==> src/rtl/pipeline_ctrl.sv <==
// rtl/pipeline_ctrl.sv - pipeline hazard, branch-flush and data-memory wait controller
module pipeline_ctrl #(
    parameter int TIMEOUT = 16,
    parameter int CNT_W   = 16
) (
    input  logic             clk,
    input  logic             rst,
    input  logic [4:0]       rs1_id,
    input  logic [4:0]       rs2_id,
    input  logic [4:0]       rd_ex,
    input  logic             RuWr_ex,
    input  logic [1:0]       RUDataWrSrc_ex,
    input  logic [1:0]       RUDataWrSrc_me,
    input  logic             DMWr_me,
    input  logic             br_taken_ex,
    input  logic             dm_ready,
    output logic             en_pc,
    output logic             en_ifid,
    output logic             en_idex,
    output logic             en_exme,
    output logic             en_mewb,
    output logic             flush_ifid,
    output logic             flush_idex,
    output logic             mem_err,
    output logic [CNT_W-1:0] stall_cnt
);

    localparam int WC_W = $clog2(TIMEOUT) + 1;
    localparam logic [WC_W-1:0] WAIT_LAST = WC_W'(TIMEOUT - 1);
    localparam logic [WC_W-1:0] WAIT_ONE  = {{(WC_W-1){1'b0}}, 1'b1};

    typedef enum logic {RUN, MEMWAIT} state_t;

    state_t          state;
    logic [WC_W-1:0] wait_cnt;
    logic            dm_req_me;
    logic            load_use;
    logic            frozen;

    assign dm_req_me = DMWr_me | (RUDataWrSrc_me == 2'b01);
    assign load_use  = RuWr_ex & (RUDataWrSrc_ex == 2'b01) & (rd_ex != 5'd0)
                     & ((rd_ex == rs1_id) | (rd_ex == rs2_id));

    always_comb begin
        frozen     = 1'b0;
        en_pc      = 1'b0;
        en_ifid    = 1'b0;
        en_idex    = 1'b0;
        en_exme    = 1'b0;
        en_mewb    = 1'b0;
        flush_ifid = 1'b0;
        flush_idex = 1'b0;
        if (!rst) begin
            if (state == RUN)
                frozen = dm_req_me & ~dm_ready;
            else
                frozen = ~dm_ready & (wait_cnt < WAIT_LAST);
            // Frozen cycles hold every register; pending branch/load-use is acted on at release.
            if (!frozen) begin
                en_exme = 1'b1;
                en_mewb = 1'b1;
                en_idex = 1'b1;
                if (br_taken_ex) begin
                    en_pc      = 1'b1;
                    en_ifid    = 1'b1;
                    flush_ifid = 1'b1;
                    flush_idex = 1'b1;
                end else if (load_use) begin
                    flush_idex = 1'b1;
                end else begin
                    en_pc   = 1'b1;
                    en_ifid = 1'b1;
                end
            end
        end
    end

    always_ff @(posedge clk or posedge rst) begin
        if (rst) begin
            state     <= RUN;
            wait_cnt  <= '0;
            mem_err   <= 1'b0;
            stall_cnt <= '0;
        end else begin
            if (!en_pc && (stall_cnt != {CNT_W{1'b1}}))
                stall_cnt <= stall_cnt + 1'b1;
            case (state)
                RUN: begin
                    if (dm_req_me && !dm_ready) begin
                        state    <= MEMWAIT;
                        wait_cnt <= WAIT_ONE;
                    end
                end
                MEMWAIT: begin
                    if (dm_ready) begin
                        state    <= RUN;
                        wait_cnt <= '0;
                    end else if (wait_cnt >= WAIT_LAST) begin
                        mem_err  <= 1'b1;
                        state    <= RUN;
                        wait_cnt <= '0;
                    end else begin
                        wait_cnt <= wait_cnt + 1'b1;
                    end
                end
                default: begin
                    state    <= RUN;
                    wait_cnt <= '0;
                end
            endcase
        end
    end

endmodule

==> config.mk <==
export PLATFORM = ihp-sg13g2
export DESIGN_NAME = pipeline_ctrl
export DESIGN_NICKNAME = d
export VERILOG_FILES = /design/src/rtl/pipeline_ctrl.sv
export SDC_FILE = /design/constraint.sdc
export NUM_CORES = 1
export LEC_CHECK = 0
export ABC_AREA = 1
export BUFFER_PORTS_ARGS = -buffer_cell sg13g2_buf_2
export CAP_MARGIN = 10
export CORE_UTILIZATION = 35
export CTS_CLUSTER_DIAMETER = 60
export DETAILED_ROUTE_END_ITERATION = 10
export PLACE_DENSITY = 0.65
export SLEW_MARGIN = 20
export SYNTH_ARGS = -nofsm -noshare
export SYNTH_HDL_FRONTEND = slang
export SYNTH_SLANG_ARGS = --single-unit
==> constraint.sdc <==
create_clock -name clk -period 1.6 [get_ports clk]
set_input_delay 0.24 -clock clk [delete_from_list [all_inputs] [get_ports clk]]
set_output_delay 0.24 -clock clk [all_outputs]
set_load 0.02 [all_outputs]
Yosys cells after proc, flatten, opt, wreduce, memory -nomap -nowiden

Cells that the tools add are included.

Word-level logic and storage cells: 52
Input port bits: 25
Register bits after elaboration: 23

Equality and inequality tests: 6
Order comparisons: 2
Bitwise operators: 9
Multiplexer cells: 23
Reduce and logical (&&, ||, !) cells: 6
$add $sub $neg: 2

Operators by type and width:

| cell                  | number |
|---|---|
| $mux 1                | 18 |
| $add 16x1->16 const B | 1 |
| $ne 16x16->1 const B  | 1 |
| $mux 5                | 3 |
| $eq 5x5->1            | 2 |
| $pmux 5 s2            | 1 |
| $add 5x1->5 const B   | 1 |
| $and 1x1->1           | 5 |
| $ge 5x4->1 const B    | 1 |
| $lt 5x4->1 const B    | 1 |
| $reduce_bool 5->1     | 1 |
| $eq 2x1->1 const B    | 2 |
| $reduce_and 3->1      | 1 |
| $logic_and 1x1->1     | 2 |
| $logic_not 1->1       | 2 |
| $ne 2x1->1 const B    | 1 |
| $not 1->1             | 2 |
| $or 1x1->1            | 2 |
| $pmux 1 s2            | 1 |

Longest topological paths before layout

Gate-level depths: netlist (run 1).

Depth after elaboration: 10
Mapped depth: 13

Worst setup path before layout (run 1)

Ideal clock, no wire load.

Path type: register -> output
Start: reg wait_cnt[0]
End: out en_pc
Slack: -0.168 ns
Path buffers: 1
Data arrival time: 1.528 ns
Stages on the path, launching flop included: 12
Cell sequence: dfrbpq_1 inv_1 nor4_1 nand2_1 nand2_1 inv_1 nor2_1 inv_1 nor2_1 a21oi_2 inv_1 buf_1

Cells in the longest elaborated chain, start to end: 6

Ends and longest elaborated chain:

| element                | line | text |
|---|---|---|
| from (decl)            | 35   | `logic [WC_W-1:0] wait_cnt;` |
| from (signal assigned) | 103  | `wait_cnt <= wait_cnt + 1'b1;` |
| $lt 5x4->1             | 57   | `frozen = ~dm_ready & (wait_cnt < WAIT_LAST);` |
| $and 1x1->1            | 57   |  |
| $mux 1                 | 54   | `if (state == RUN)` |
| $mux 1                 | 53   | `if (!rst) begin` |
| $mux 1 (2 in series)   | -    |  |
| to (decl)              | 17   | `output logic en_pc,` |

No other way between the ends. The select of a mux whose other input is x is not followed.

Worst setup path after layout (run 1)

Start: reg stall_cnt[1]
End: reg stall_cnt[9]

Cells in the longest elaborated chain, start to end: 2
Elaborated cells between the ends (all ways): 3
Classes of those cells: add/sub: 1; eq/ne: 1; reduce/logical: 1

Ends and longest elaborated chain:

| element                                                               | line | text |
|---|---|---|
| from (decl)                                                           | 25   | `output logic [CNT_W-1:0] stall_cnt` |
| from (signal assigned)                                                | 86   | `stall_cnt <= stall_cnt + 1'b1;` |
| parallel branches: the longest is 2 deep, another holds $add 16x1->16 | -    |  |

Parallel ways; which one is timed is not known.
A chain may end at the register's enable or synchronous reset.

==> metrics, run 1 <==
status=complete, no violations; CTS Buf Count=5; sequential share of power=60.9%; Rows=21; Sw Pwr=351 µW; Core Area=0.00663 mm²; CTS tree=done; CTS Buffer Depth=2; Pleak=0.232 µW; die width=119 µm; TAP cells=0; CTS sink cnt=22; critical path type=reg -> reg; n_diodes=0; residual DRC count=0; Port Buf Inserts=48; 1st-iter DRT viols=26; cell area after synthesis=0.00246 mm²; Clk Latency, worst-skew pair=0.19 ns; Slew @ Worst Pin=0.241 ns; Cell Chain, Critical Path=nand2_2 -> nor3_2 -> nand4_1 -> nor3_2 -> nand3_1 -> nor3_2 -> nand3_1 -> nand2_2 -> buf_1 -> nand2_1 -> nand2_1; Root Driver=buf_4; final hold vios=0; worst reg2reg path startpoint=stall_cnt[1]; Arr. time, crit path=1.53 ns; layout net count=279; via/cell ratio=5.14; WHS Path Cells=4; DPL Wire Length=3870 µm; Max Clock Skew=0.00347 ns; slowest library cell on the worst path=dfrbpq_2; CP top delay family=simple AND/OR/NAND/NOR gates; WP buf/inv=1; Area Overhead vs Synth=29.0%; Critical Path Start Type=flop; Max VDD drop=3780 µV; H-tree Lvls=2; min Tclk post-route=1.46 ns; vias in the first global route=1,344; Comb pwr share=23.1%; CP Capture Type=flop; die area=0.0141 mm²; r2r setup slk=0.14 ns; share of layout cells above drive strength 1=29.5%; DR vias=1,306; worst hold path class=in -> reg; library cells used by synthesis=22; Routed WL=4940 µm; Worst Hold End=state; Post-synth top cells=nand2_1, dfrbpq_1, inv_1; YS warnings=1; Int Power=1130 µW; P per Cell Area=467 mW/mm²; max-fanout violation count=0; sequential area share after synthesis=43.8%; maxcap violations=0; max_slew headroom=90.4%; I/O Pins=49; average size of a mapped cell=14.0 µm²; Cells after Synth=176; clk slew on worst S/H paths=0.04 ns; final slew viol count=0; Worst Path Required=1.67 ns; Initial Util=37.1%; final setup vio count=0; Final period util=91.3%; Tot GR Track Use=4.94%; post-synth top area cell=dfrbpq_1; die span in y=119 µm; FF-to-FF path depth=11; flops & latches, synth=22; Synth top area share=43.8%; FMAX=0.684 GHz; predominant post-synthesis flop cell=dfrbpq_1; pin count of the biggest net entering global routing=9; GP Congestion=0.575; count leader, synth=nand2_1; share of the core filled with cells=47.8%; CP Max Fanout=7; Net Count, Synth=201; most used cell, CP=nor3_2; number of antenna violations at the first check in global routing=0; hold_ws=0.280 ns; gr ovfl total=0; antenna-violating nets left=0; top post-synthesis cells by area=dfrbpq_1, nand2_1, nand3_1; hold wc startpoint=dm_ready; clock share of power=16.0%; worst stage delay on the critical path=0.21 ns; first-pass GRT wire length=7770 µm; DRT Pass-1 Iters=5; R2R Path End=stall_cnt[9]; sw frac=23.7%; Routed wire per std cell=19.5 µm
==> worst max-delay path by stage <==
stage / cells after the start / endpoint / start
6_report: 11 / stall_cnt[9] / stall_cnt[1]
5_1_grt: 11 / stall_cnt[13] / stall_cnt[1]
4_1_cts: 11 / stall_cnt[2] / stall_cnt[0]
3_5_place_dp: 11 / stall_cnt[2] / stall_cnt[0]
3_3_place_gp: 12 / stall_cnt[14] / stall_cnt[1]
2_1_floorplan: 12 / stall_cnt[4] / stall_cnt[0]
==> worst reg2reg max path: cells and delay by family, from the launching register on <==
family | cells | stage delay [ns]
DFF | 1 | 0.21
and+or+nand+nor | 10 | 1.03
buffers and inverters | 1 | 0.09
==> layer usage <==
| metal | GRT usage, % | wire length (µm) | up-vias |
|---|---|---|---|
| Metal4 | 0 | 51 | 0 |
| Metal2 | 11.3 | 2500 | 556 |
| Metal5 | 0 | 0 | - |
| Metal3 | 8.70 | 2390 | 18 |
| Metal1 | - | - | 732 |
==> metrics by stage <==
stage	worst slack, ns	power (µW)	std cells	instance area [µm²]	TNS (ns)
2_1_floorplan	-0.0685	1100	176	2470	-0.705
3_3_place_gp	0.140	1220	233	2960	0
3_5_place_dp	0.0559	1230	233	2960	0
4_1_cts	0.0342	1470	242	3050	0
5_1_grt	-0.00739	1560	254	3170	-0.0141
6_report	0.138	1480	254	3170	0
==> flip-flops by register name (all words and copies together), names as in the netlist <==
name,count
state,1
mem_err,1
wait_cnt,4
stall_cnt,16
==> area by class of cell <==
class / count / area, µm²
Inverter: 22 / 120
Fill cell: 406 / 3460
Clock buffer: 5 / 72.6
Clock inverter: 2 / 10.9
Sequential cell: 22 / 1090
Timing Repair Buffer: 78 / 679
Multi-Input combinational cell: 125 / 1200
==> placed cells by master, fill, tap and decap left out <==
cell / n
buf_2: 53
nand2_1: 37
inv_1: 24
buf_1: 24
dfrbpq_1: 18
nand3_1: 17
nor2_1: 11
xnor2_1: 10
a21oi_1: 9
nor2b_1: 6
xor2_1: 6
buf_4: 5
nor3_1: 4
nor2_2: 4
dfrbpq_2: 4
nand2b_1: 3
nand2_2: 3
nor3_2: 3
nand4_1: 3
o21ai_1: 3
a21o_1: 2
nor4_2: 1
nor4_1: 1
nand3b_1: 1
a21oi_2: 1
buf_8: 1
==> power groups by stage <==
| stage | clock, µW | combinational (µW) | sequential (µW) |
|---|---|---|---|
| 2_1_floorplan | 0 | 161 | 939 |
| 3_3_place_gp | 0 | 315 | 908 |
| 3_5_place_dp | 0 | 317 | 910 |
| 4_1_cts | 248 | 319 | 901 |
| 5_1_grt | 271 | 379 | 910 |
| 6_report | 237 | 342 | 902 |
==> kinds of logic after synthesis <==
logic type / after synthesis / share of synthesized area (%)
AND/OR/NAND/NOR: 94 / 32.5
buffers and inverters: 29 / 8.19
AO/OA/AOI/OAI: 15 / 6.05
flip-flops: 22 / 43.8
XOR/XNOR: 16 / 9.45
==> timing repair <==
item,in CTS,in global routing
setup endpoints to repair,2,18
setup buffers,2,12
pin swaps,1,7
hold buffers,0,0
resized for setup,0,9
gates cloned,0,0
hold endpoints to repair,0,0
(Power assumes the default switching activity.)
==> run 2, diff against run 1 <==
Settings changed: CORE_MARGIN set to 22, CTS_CLUSTER_DIAMETER 60 to 120.
==> metrics, run 2 (synthesis results as in run 1) <==
GP Congestion=0.592 (+3.0%); Tot GR Track Use=4.37% (-0.57 points); Slew @ Worst Pin=0.234 ns (-0.00656 ns); CTS sink cnt=22 (unchanged); 1st-iter DRT viols=25 (-3.8%); Pleak=0.230 µW (-0.87%); Root Driver=buf_4; pin count of the biggest net entering global routing=9 (unchanged); DRT Pass-1 Iters=4 (-1); r2r setup slk=0.11 ns (-0.03 ns); antenna-violating nets left=0 (unchanged); CTS Buf Count=5 (unchanged); Initial Util=37.1% (unchanged); DR vias=1,231 (-5.7%); via/cell ratio=5.05 (-1.9%); max-fanout violation count=0 (unchanged); status=complete, no violations; CTS tree=done; max_slew headroom=90.7% (+0.26 points); Routed WL=5060 µm (+2.5%); P per Cell Area=469 mW/mm² (+0.46%); I/O Pins=49 (unchanged); final hold vios=0 (unchanged); final setup vio count=0 (unchanged); Critical Path Start Type=flop; clock share of power=16.5% (+0.5 points); Arr. time, crit path=1.56 ns (+0.03 ns); Filler Cell Count=420 (+3.4%); Worst Path Required=1.67 ns (about the same); TAP cells=0 (unchanged); vias in the first global route=1,257 (-6.5%); Total Power=1470 µW (-0.46%); CP Max Fanout=8 (+1); residual DRC count=0 (unchanged); min Tclk post-route=1.49 ns (+0.0259 ns); Int Power=1130 µW (-0.17%); number of antenna violations at the first check in global routing=0 (unchanged); sw frac=23.5% (-0.22 points); biggest registers after layout=stall_cnt: 16 flops, wait_cnt: 4 flops; n_diodes=0 (unchanged); most frequent cells in the layout=buf_2, nand2_1, inv_1; die span in y=128 µm (+7.6%); sequential share of power=60.9% (about the same); most common cell after layout, fill and taps aside=buf_2; Port Buf Inserts=48 (unchanged); layout net count=269 (-3.6%); critical path type=reg -> reg; CP Capture Type=flop; Comb pwr share=22.7% (-0.4 points); first-pass GRT wire length=7800 µm (+0.46%); hold_ws=0.272 ns (-0.00812 ns); Rows=21 (unchanged); Area Overhead vs Synth=27.8%; Core Area=0.00663 mm² (unchanged); Max Clock Skew=0.00611 ns (+0.00265 ns); gr ovfl total=0 (unchanged); share of layout cells above drive strength 1=30.7% (+1.2 points); maxcap violations=0 (unchanged); clk slew on worst S/H paths=0.05 ns (about the same); die area=0.0163 mm² (+16%); H-tree Lvls=2 (unchanged); FMAX=0.672 GHz (-1.7%); Clk Latency, worst-skew pair=0.19 ns (about the same); CTS Buffer Depth=2 (unchanged); DPL Wire Length=4120 µm (+6.3%); max reg flops=16 (unchanged); Sw Pwr=346 µW (-1.4%); Max VDD drop=2800 µV (-26%); worst hold path class=in -> reg; final slew viol count=0 (unchanged); Routed wire per std cell=20.8 µm (+6.7%); Final period util=93.0% (+1.6 points); die width=128 µm (+7.6%); Largest Register=stall_cnt
## run 2: cell count changes in the layout (fill, tap and decap cells not counted), sizes merged
cell	change
buf	-10
## run 2: final cells by class
class / instances / area, µm² / area share, %
inverters: 22 / 122 / 3.87
clock buffers: 5 / 72.6 / 2.31
flip-flops and latches: 22 / 1080 / 34.5
repair buffers: 68 / 650 / 20.7
clock inverters: 2 / 10.9 / 0.346
multi-input cells: 125 / 1200 / 38.3
## run 2: power groups by stage
| stage | Combinational (µW) | Clock (µW) | Sequential, µW |
|---|---|---|---|
| CTS | 310 | 251 | 903 |
| global route | 371 | 272 | 905 |
| detailed placement | 305 | 0 | 913 |
| floorplan | 161 | 0 | 939 |
| finish | 334 | 242 | 897 |
| global placement | 306 | 0 | 910 |
## run 2: repair_timing
action,CTS,global route
endpoints found under the hold margin,0,0
gates resized for setup,1,14
endpoints found under the setup margin,2,18
pin swaps,0,5
hold buffers,0,0
setup buffers,2,4
## run 2: through the flow
step	worst slack (ns)	cells	instance area, µm²	util [%]	setup TNS (ns)
4_1_cts	0.00702	240	3050	46.0	0
2_1_floorplan	-0.0685	176	2470	-	-0.705
3_3_place_gp	0.121	231	2940	44.3	0
3_5_place_dp	0.0278	231	2940	44.3	0
6_report	0.113	244	3140	47.4	0
5_1_grt	-0.0362	244	3140	47.4	-0.304
## run 2: worst paths after layout
check,from,endpoint,cells after the start
max reg2reg,stall_cnt[1],stall_cnt[7],11
min,dm_ready,state,4
min reg2reg,mem_err,mem_err,1
max,stall_cnt[1],stall_cnt[7],11
min in group asynchronous,rst,wait_cnt[0],2
max in group asynchronous,rst,stall_cnt[8],3
## run 2: per-layer routing
layer	global-route usage, %	vias to the layer above	routed length [µm]
Metal5	0	-	0
Metal2	9.92	509	2540
Metal1	-	712	-
Metal3	7.79	10	2480
Metal4	0	0	38
## run 2: critical path, stage by stage (launching register included)
cell	delay, ns
dfrbpq_2	0.20
nand2_2	0.08
nor3_2	0.11
nand4_1	0.17
nor3_2	0.13
nand3_1	0.13
nor3_2	0.12
nand3_1	0.17
nand2_2	0.09
buf_8	0.10
nand2_1	0.05
nand2_1	0.03
